[src/rtl/full_adder_pkg.sv]
// ============================================================================
// Module   : full_adder_pkg
// Purpose  : Shared width limit, result record and golden arithmetic model.
// Revision : 1.0 - initial release
// ============================================================================
`default_nettype none

package full_adder_pkg;

  localparam int unsigned FA_MAX_WIDTH     = 64;
  localparam int unsigned FA_DEFAULT_WIDTH = 16;

  typedef struct packed {
    logic                        carry_out;
    logic                        overflow;
    logic [FA_DEFAULT_WIDTH-1:0] sum;
  } fa_result_t;

  // Plain-arithmetic reference; overflow is signed overflow of a+b+cin.
  function automatic fa_result_t fa_ref(
    input logic [FA_DEFAULT_WIDTH-1:0] a,
    input logic [FA_DEFAULT_WIDTH-1:0] b,
    input logic                        cin
  );
    fa_result_t                r;
    logic [FA_DEFAULT_WIDTH:0] full;
    full        = {1'b0, a} + {1'b0, b} + {{FA_DEFAULT_WIDTH{1'b0}}, cin};
    r.sum       = full[FA_DEFAULT_WIDTH-1:0];
    r.carry_out = full[FA_DEFAULT_WIDTH];
    r.overflow  = (a[FA_DEFAULT_WIDTH-1] == b[FA_DEFAULT_WIDTH-1]) &&
                  (r.sum[FA_DEFAULT_WIDTH-1] != a[FA_DEFAULT_WIDTH-1]);
    return r;
  endfunction

endpackage

`default_nettype wire

[src/rtl/full_adder_bit.sv]
// ============================================================================
// Module   : full_adder_bit
// Purpose  : Combinational one-bit full-adder cell of the ripple chain.
// Revision : 1.0 - initial release
// ============================================================================
`default_nettype none

module full_adder_bit
  import full_adder_pkg::*;
(
  input  logic a,
  input  logic b,
  input  logic ci,
  output logic s,
  output logic co
);

  logic w_p;

  assign w_p = a ^ b;
  assign s   = w_p ^ ci;
  assign co  = (a & b) | (ci & w_p);

endmodule

`default_nettype wire

[src/rtl/full_adder.sv]
// ============================================================================
// Module   : full_adder
// Purpose  : Registered WIDTH-bit ripple-carry adder, 1-cycle latency.
//            Optional macro FULL_ADDER_OVERFLOW_EN adds a signed overflow port.
// Revision : 1.0 - initial release
// ============================================================================
`default_nettype none

module full_adder
  import full_adder_pkg::*;
#(
  parameter int WIDTH = 1
) (
  input  logic             clk,
  input  logic             rst,
  input  logic             in_valid,
  input  logic [WIDTH-1:0] a,
  input  logic [WIDTH-1:0] b,
  input  logic             carry_in,
  output logic [WIDTH-1:0] sum,
  output logic             carry_out,
`ifdef FULL_ADDER_OVERFLOW_EN
  output logic             overflow,
`endif
  output logic             out_valid
);

  logic [WIDTH:0]   w_c;
  logic [WIDTH-1:0] w_s;
  logic [WIDTH-1:0] r_sum;
  logic             r_carry;
  logic             r_valid;

  assign w_c[0] = carry_in;

  for (genvar i = 0; i < WIDTH; i++) begin : g_cell
    full_adder_bit u_bit (
      .a  (a[i]),
      .b  (b[i]),
      .ci (w_c[i]),
      .s  (w_s[i]),
      .co (w_c[i+1])
    );
  end

  // Data registers load only on in_valid so idle X operands never reach them.
  always_ff @(posedge clk) begin
    if (rst) begin
      r_sum   <= '0;
      r_carry <= 1'b0;
      r_valid <= 1'b0;
    end else begin
      r_valid <= in_valid;
      if (in_valid) begin
        r_sum   <= w_s;
        r_carry <= w_c[WIDTH];
      end
    end
  end

`ifdef FULL_ADDER_OVERFLOW_EN
  logic r_ovf;

  always_ff @(posedge clk) begin
    if (rst) begin
      r_ovf <= 1'b0;
    end else if (in_valid) begin
      r_ovf <= w_c[WIDTH] ^ w_c[WIDTH-1];
    end
  end

  assign overflow = r_ovf;
`endif

  assign sum       = r_sum;
  assign carry_out = r_carry;
  assign out_valid = r_valid;

endmodule

`default_nettype wire

[config.mk]
export PLATFORM = ihp-sg13g2
export DESIGN_NAME = full_adder
export DESIGN_NICKNAME = d
export VERILOG_FILES = /design/src/rtl/full_adder_pkg.sv /design/src/rtl/full_adder_bit.sv /design/src/rtl/full_adder.sv
export SDC_FILE = /design/constraint.sdc
export NUM_CORES = 1
export LEC_CHECK = 0
export BUFFER_PORTS_ARGS = -buffer_cell sg13g2_buf_4
export CAP_MARGIN = 15
export CORE_AREA = 24 24 87 90
export DETAILED_ROUTE_END_ITERATION = 10
export DIE_AREA = 0 0 111 114
export MAX_ROUTING_LAYER = Metal4
export SYNTH_ARGS = -nofsm -noshare
export SYNTH_HDL_FRONTEND = slang
export SYNTH_SLANG_ARGS = --single-unit
[constraint.sdc]
create_clock -name clk -period 0.8 [get_ports clk]
set_clock_uncertainty 0.15 [all_clocks]
set_input_delay 0.04 -clock clk [delete_from_list [all_inputs] [get_ports clk]]
set_output_delay 0.04 -clock clk [all_outputs]
set_load 0.1 [all_outputs]
# [Yosys cells after proc, flatten, opt, wreduce, memory -nomap -nowiden]
# Cells that the tools add are included.
[word_totals] reg_bits=3 inputBits=6 output_inout_bits=3 wordCells=8
[classes] bitwise_logic=5
[ops] operator="$and A1 B1 Y1" n=2
[ops] operator="$xor A1 B1 Y1" n=2
[ops] operator="$or A1 B1 Y1" n=1

# [Depth between registers and ports, before layout]
# Gate-level depths: netlist (run 1).
[logic_depth] depth_word=3 ltp_mapped=3 ltp_nobuf=3

# [Cells and area by module]
# A second synthesis (run 1) with hierarchy kept.
[unflattened] cells_unflattened=16 area_unflattened_um2=266.7
[by_module_without_submodules] module="full_adder" n_inst=1 cells_each=11 area_per_inst_um2=214.1 seq_area_each_um2=147.0
[by_module_without_submodules] module="full_adder_bit" n_inst=1 cells_each=5 area_per_inst_um2=52.6 seq_area_each_um2=0.0

# [Least setup slack after synthesis (run 1)]
# No wires, ideal clock.
[synth_path] kind="register -> register" from="register, netlist name sum" to="register r_sum, in the netlist sum" setup_ns=0.123 arrival_ns=0.644 required_time_ns=0.527 setup_slack_ns=-0.117 stages_incl_launch_ff=3 path_buffers=0 period_less_slack_ns=0.917 cell_sequence="dfrbpq_1 -> nand3_1 -> nand3_1"
[synth_lines] item="end signal, assigned" line_no="full_adder.sv:55" source="r_sum <= w_s;"
[synth_lines] item="end, declared" line_no="full_adder.sv:30" source="logic [WIDTH-1:0] r_sum;"

==> results.cfg, run 1 <==
[clock_network]
cts_root_buf = buf_2
cts_setup_buffers = 0
cts_sinks = 3
cts_tree = done
clockBufferDepth = 2
worstSkewPairLatency_ns = 0.13
h-tree-depth = 1
cts_buffers = 3
clk_pin_slew_ns = 0.03

[layout]
final_area_um2 = 483
multi_input_area_um2 = 102
drive_gt1_share_pct = 39.4
antenna_cells = 0
fin_nets = 40
seq_area_um2 = 151
fillers = 289
area_growth_pct = 81.0

[status]
status = finished with violations
violations = hold timing

[min_path]
holdCritPathClass = primary input to flop
hold_depth = 3

[grt]
grt_usage_pct = 1.55
grt_overflow = 0
grt_pass1_vias = 190
grt_pass1_wl_um = 1360
grt_max_degree = 5
antenna_found_initial = 0

[floorplanning]
tap_cells = 0
die_h_um = 114
fp.coreArea_um2 = 3800
row_count = 16
io_pins = 9
die_x_um = 111
start_util_pct = 7.01
die-area_um2 = 12700

[logic_synthesis]
netlist_top_cells_count = 3 x dfrbpq_1, 2 x a21oi_1, 2 x inv_1, 2 x nand3_1, 2 x o21ai_1
synth_ff_type = dfrbpq_1
netlist_instances = 16
avgSynthCellArea_um2 = 16.7
ys_types = 10
ys_seq_elements = 3
syn-cell-area_um2 = 267
synthTopCellsByArea = dfrbpq_1 55%, a21oi_1 6.8%, nand3_1 6.8%
synth_most_common_cell = dfrbpq_1
yosysTopAreaCellShare_pct = 55.1
ys_warn_count = 1
synth-seq-area-share_pct = 55.1
synth.largest_area_cell = dfrbpq_1

[timing]
relSlewSlack_pct = 95.3
worst_pin_slew_ns = 0.118
period_share_pct = 93.0
fmax_mhz = 1340
drv_fanout = 0
setup_viol_count_final = 0
setup_tns_ns = 0
fin_hold_ws_ns = -0.0232
rsz0062_at_grt = no
fin_crit_ns = 0.744
slew_viol_final = 0
finalHoldViolCount = 2

[worst_setup_path]
end_kind = flop
r2r-start = sum
critPathRequiredTime_ns = 0.66
critPathMaxFanout = 3
arrival_ns = 0.61
critPathCapture = carry_out
setup.worst_path.start = in_valid
regToRegSetupSlack_ns = 0.20
startpoint_type = primary input
path_class = primary input to flop
r2r_end = sum
rr_worst_depth = 2

[place]
place.gp.congestion = 0.664
place_area_um2 = 401
dpl.hpwl_um = 609
port_buffers = 8

[route]
drtAntennaViolNets = 0
wl_per_cell_um = 24.3
dr_total_vias = 172
viasPerCell = 5.21
drtPass1Iterations = 2
drt_iter0_markers = 7
post-route-drc-count = 0
drt_wl_total_um = 801

[job]
drv_cap = 0

[pwr]
leakage_uw = 0.210
switchingPower_uw = 106
swShare_pct = 24.3
p_seq_share_pct = 50.7
p_clk_share_pct = 28.7
combPwrFrac_pct = 20.7
vdd_drop_max_v = 0.00141
p_int_uw = 329
pwr_density_cell_nw_per_um2 = 901
==> layer usage <==
metal,wire (µm),vias up,track usage (%)
Metal1,-,91,-
Metal2,351,81,2.31
Metal3,450,0,2.13
Metal4,0,0,0
Metal5,0,-,-
==> critical path: stages <==
cell and delay (ns):
buf_4 0.06, dlygate4sd3_1 0.37, o21ai_1 0.09, a21oi_1 0.05
==> state kept, by name, indices dropped and copies added, names as in the netlist <==
name,cells
carry_out,1
sum,1
out_valid,1
==> per-stage QoR <==
step	util [%]	cells	hold WS, ns	power (µW)	setup slack [ns]
6_report	12.7	33	-0.0232	435	0.0560
5_1_grt	12.7	33	-0.00109	462	0.0206
4_1_cts	12.7	33	-0.0214	440	0.00570
3_5_place_dp	10.5	26	0.0265	303	0.0847
3_3_place_gp	10.5	26	0.0242	301	0.113
2_1_floorplan	-	18	-0.0571	269	0.0493
==> power groups by stage <==
stage          Combinational (µW)  Clock (µW)  Sequential [µW]
3_5_place_dp                 81.2           0              222
3_3_place_gp                 79.5           0              222
2_1_floorplan                12.4           0              256
6_report                     89.8         125              220
5_1_grt                      96.5         145              221
4_1_cts                      90.3         129              220
==> timing repair <==
item / in CTS / in global routing
gates resized for setup: 0 / 0
endpoints found under the setup margin: 0 / 2
hold endpoints to repair: 3 / 1
hold buffers: 3 / 1
==> kinds of logic (layout without fill, tap and decap cells) <==
family                 Yosys count  after routing  share of synthesized area [%]
AO/OA/AOI/OAI                    4              4                           13.6
buffers and inverters            2             17                           4.08
XOR/XNOR                         1              1                           5.44
flip-flops                       3              3                           55.1
AND/OR/NAND/NOR                  5              5                           19.0
other                            1              3                           2.72
==> worst min-delay path by stage <==
stage,startpoint,end,slack [ns]
after CTS,carry_in,carry_out,-0.02
after floorplan,rst,out_valid,-0.06
final,in_valid,sum,-0.02
after global routing,in_valid,sum,-0.001
after global placement,rst,out_valid,0.02
after detailed placement,rst,out_valid,0.03
==> cell type report <==
type,count,share of cell area [%]
repair buffers,11,34.2
flip-flops and latches,3,31.2
multi-input cells,10,21.1
clock buffers,3,5.64
tie cells,3,4.51
inverters,2,2.26
clock inverters,1,1.13
==> placed cells by master (no fill, tap or decap), drive strengths merged <==
| cell | n |
|---|---|
| tiehi | 3 |
| buf | 11 |
| or4 | 1 |
| inv | 3 |
| nand4 | 1 |
| dfrbpq | 3 |
| nor2 | 1 |
| a21oi | 2 |
| dlygate4sd3 | 3 |
| o21ai | 2 |
| nand3 | 2 |
| xnor2 | 1 |
No activity file was read; power rests on OpenSTA's default activity.
==> inputs of run 2 (changes only) <==
==> constraint.sdc (replaced) <==
create_clock -name clk -period 0.8 [get_ports clk]
set_clock_uncertainty 0.15 [all_clocks]
set_input_delay 0.2 -clock clk [delete_from_list [all_inputs] [get_ports clk]]
set_output_delay 0.2 -clock clk [all_outputs]
set_load 0.1 [all_outputs]
==> results.cfg, run 2 (same netlist as run 1, synthesis figures left out) <==
[min_path]
holdCritPathClass = primary input to flop
hold_depth = 2

[floorplanning]
start_util_pct = 7.01
io_pins = 9
tap_cells = 0
die_h_um = 114
die-area_um2 = 12700
die_x_um = 111
fp.coreArea_um2 = 3800
row_count = 16

[place]
dp_cells = 30
dpl.hpwl_um = 678
dp_slack_ns = -0.0667
place_area_um2 = 430
port_buffers = 8
place.gp.congestion = 0.661

[job]
drv_cap = 0

[layout]
fillers = 292
drive_gt1_share_pct = 38.9
area_growth_pct = 106
seq_area_um2 = 152
fin_util_pct = 14.5
fin_nets = 43
layout_common_cells = 6 x buf_1, 5 x buf_4
final_area_um2 = 550
multi_input_area_um2 = 102
antenna_cells = 0
final_cells = 36
final_common_cell = buf_1

[timing]
drv_fanout = 0
fin_crit_ns = 0.795
slew_viol_final = 0
relSlewSlack_pct = 95.8
setup_viol_count_final = 0
setup_ws_ns = 0.00505
rsz0062_at_grt = yes
worst_pin_slew_ns = 0.106
finalHoldViolCount = 0
period_share_pct = 99.4
fmax_mhz = 1260

[route]
drtPass1Iterations = 2
wl_per_cell_um = 23.6
drt_wl_total_um = 851
drtAntennaViolNets = 0
drt_iter0_markers = 9
dr_total_vias = 186
post-route-drc-count = 0
viasPerCell = 5.17

[pwr]
leakage_uw = 0.207
vdd_drop_max_v = 0.00267
p_total_uw = 465
pwr_density_cell_nw_per_um2 = 845

[clock_network]
holdBufCountCts = 0
h-tree-depth = 1
cts_root_buf = buf_2
clockBufferDepth = 2
cts_sinks = 3
cts_tree = done
cts_buffers = 3
clk_pin_slew_ns = 0.03
worstSkewPairLatency_ns = 0.14

[worst_setup_path]
cp_top_family = flip-flops
critPathRequiredTime_ns = 0.45
end_kind = output port
path_class = flop to output port
cpPeakStageDelay_ns = 0.21
critPathBufInv = 1
arrival_ns = 0.44
cp.depth = 1
critPathMaxFanout = 2
worst_path_max_delay_cell = dfrbpq_2
startpoint_type = flop
crit_chain = buf_16
rr_worst_depth = 3

[status]
status = finished, final reports clean

[grt]
grt_overflow = 0
grt_pass1_vias = 178
grt_max_degree = 5
antenna_found_initial = 0
grt_usage_pct = 1.33
grt_pass1_wl_um = 1160
-- run 2: cell count changes in the layout (fill, tap and decap cells not counted) --
| cell | delta |
|---|---|
| buf_1 | +6 |
| buf_4 | -3 |
| dlygate4sd3_1 | -3 |
| buf_16 | +2 |
| buf_8 | +1 |
| dfrbpq_1 | -1 |
| dfrbpq_2 | +1 |
-- run 2: per-stage QoR --
step | TNS [ns] | hold slack (ns)
2_1_floorplan | 0 | 0.103
3_3_place_gp | -0.0319 | 0.176
3_5_place_dp | -0.0732 | 0.188
4_1_cts | -0.00724 | 0.0405
5_1_grt | -0.0318 | 0.0386
6_report | 0 | 0.0473
-- run 2: report_power, final --
| part | internal, µW | switching [µW] |
|---|---|---|
| registers | 218 | 7.11 |
| clock network | 76.8 | 50.5 |
| logic | 55.2 | 56.9 |
| total | 350 | 115 |
-- run 2: path summary, 6_finish.rpt --
kind	slack, ns	from	to
hold / removal	0.05	rst	out_valid
setup reg to reg	0.10	carry_out	carry_out
setup / recovery	0.005	carry_out	carry_out
hold reg to reg	0.29	sum	sum
-- run 2: final cells by class --
class                           instances  area share (%)
Multi-Input combinational cell         10            18.5
Tie cell                                3            3.96
Timing Repair Buffer                   14            41.9
Clock inverter                          1           0.990
Inverter                                2            1.98
Sequential cell                         3            27.7
Clock buffer                            3            4.95
-- run 2: metal layers --
metal	vias to the layer above	GRT usage [%]	wire (µm)
Metal1	95	-	-
Metal2	91	1.81	376
Metal3	0	1.96	475
Metal4	0	0	0
Metal5	-	-	0
-- run 2: what timing repair did --
action | CTS | global route
setup endpoints to repair | 3 | 3
cloned | 0 | 0
setup buffers | 0 | 2
resized for setup | 3 | 3
==> inputs of run 3 (changes only) <==
--- a/config.mk
+++ b/config.mk
@@ -8,9 +8,11 @@
 export BUFFER_PORTS_ARGS = -buffer_cell sg13g2_buf_4
 export CAP_MARGIN = 15
 export CORE_AREA = 24 24 87 90
+export CTS_CLUSTER_DIAMETER = 50
 export DETAILED_ROUTE_END_ITERATION = 10
 export DIE_AREA = 0 0 111 114
 export MAX_ROUTING_LAYER = Metal4
+export SETUP_SLACK_MARGIN = 0.4
 export SYNTH_ARGS = -nofsm -noshare
 export SYNTH_HDL_FRONTEND = slang
 export SYNTH_SLANG_ARGS = --single-unit
==> results.cfg, run 3 (same netlist as run 1, synthesis figures left out) <==
[route]
drt_wl_total_um = 929
viasPerCell = 4.72
wl_metal4_um = 0
drt_iter0_markers = 1
wl_per_cell_um = 25.8
drtAntennaViolNets = 0
dr_total_vias = 170
wl_metal2_um = 399
drtPass1Iterations = 2
wl_metal3_um = 530
post-route-drc-count = 0

[timing]
setup_tns_ns = 0
worst_pin_slew_ns = 0.108
setup_ws_ns = 0.00895
rsz0062_at_grt = yes
drv_fanout = 0
slew_viol_final = 0
setup_viol_count_final = 0
finalHoldViolCount = 0
relSlewSlack_pct = 95.7
period_share_pct = 98.9
fmax_mhz = 1260
fin_crit_ns = 0.791

[worst_setup_path]
critPathRequiredTime_ns = 0.45
critPathMaxFanout = 2
cp_top_family = flip-flops
path_class = flop to output port
critPathBufInv = 1
setup.worst_path.start = carry_out
crit_chain = buf_16
end_kind = output port
worst_path_max_delay_cell = dfrbpq_2
cpPeakStageDelay_ns = 0.21
arrival_ns = 0.44
r2r-start = sum
startpoint_type = flop

[place]
port_buffers = 8
dp_slack_ns = -0.0458
dp_cells = 31
place.gp.congestion = 0.630

[layout]
area_growth_pct = 190
final_cells = 36
fin_util_pct = 20.3
final_common_cell = buf_16
multi_input_area_um2 = 111
fin_nets = 43
antenna_cells = 0
seq_area_um2 = 152
drive_gt1_share_pct = 58.3
layout_common_cells = 7 x buf_16, 3 x dfrbpq_2, 3 x tiehi, 3 x buf_2, 3 x buf_8
fillers = 278

[grt]
grt_max_degree = 5
grt_overflow = 0
grt_usage_pct = 1.59
antenna_found_initial = 0
grt_pass1_vias = 187
grt_pass1_wl_um = 1380

[floorplanning]
fp.coreArea_um2 = 3800
tap_cells = 0
die_h_um = 114
io_pins = 9
die-area_um2 = 12700
start_util_pct = 7.01
die_x_um = 111
row_count = 16

[clock_network]
clk_pin_slew_ns = 0.03
h-tree-depth = 1
cts_buffers = 3
clockBufferDepth = 2
cts_sinks = 3
cts_root_buf = buf_2
cts_tree = done
holdBufCountCts = 0
worstSkewPairLatency_ns = 0.13

[job]
drv_cap = 0

[pwr]
switchingPower_uw = 121
leakage_uw = 0.199
p_int_uw = 396
p_clk_share_pct = 24.7
combPwrFrac_pct = 31.7
p_seq_share_pct = 43.6
swShare_pct = 23.4
vdd_drop_max_v = 0.000873
pwr_density_cell_nw_per_um2 = 670

[min_path]
hp-start = rst
holdCritPathClass = primary input to flop

[status]
status = finished, final reports clean
-- run 3: worst paths after layout --
kind	to	slack (ns)	cells after the start
worst max register to register	sum	0.11	3
worst min-delay path	out_valid	0.05	2
worst min register to register	carry_out	0.21	2
worst max-delay path	carry_out	0.009	1
-- run 3: metal layers --
layer   up-vias  track usage (%)  part of all wire [%]
Metal1       96                -                     -
Metal2       74             2.20                    43
Metal3        0             2.30                    57
Metal4        0                0                     0
Metal5        -                -                     0
-- run 3: layout make-up --
| type | count | area share, % |
|---|---|---|
| multi-input cells | 10 | 14.3 |
| clock inverters | 1 | 0.704 |
| inverters | 2 | 3.05 |
| repair buffers | 14 | 55.9 |
| tie cells | 3 | 2.82 |
| clock buffers | 3 | 3.52 |
| flip-flops and latches | 3 | 19.7 |
-- run 3: timing repair --
| action | in CTS | in global routing |
|---|---|---|
| endpoints found under the setup margin | 6 | 6 |
| gates resized for setup | 17 | 4 |
| setup buffers | 1 | 0 |
| pin swaps | 3 | 1 |
-- run 3: power groups by stage --
| stage | registers, µW | clock network [µW] | logic (µW) |
|---|---|---|---|
| finish | 226 | 128 | 164 |
| global route | 226 | 143 | 172 |
| CTS | 226 | 133 | 150 |
| detailed placement | 223 | 0 | 89.9 |
| global placement | 223 | 0 | 89.0 |
| floorplan | 257 | 0 | 14.0 |
-- run 3: worst register-to-register path: stages, from the launching register on --
cell and delay, ns:
dfrbpq_2 0.21, buf_1 0.08, nand3_1 0.07, nand3_1 0.06
-- run 3: through the flow --
stage                     power (µW)  hold WS [ns]  area, µm²
after floorplan                  271         0.103        303
after global placement           312         0.168        457
after detailed placement         313         0.175        457
after CTS                        509        0.0424        713
after global routing             541        0.0389        773
final                            518        0.0469        773
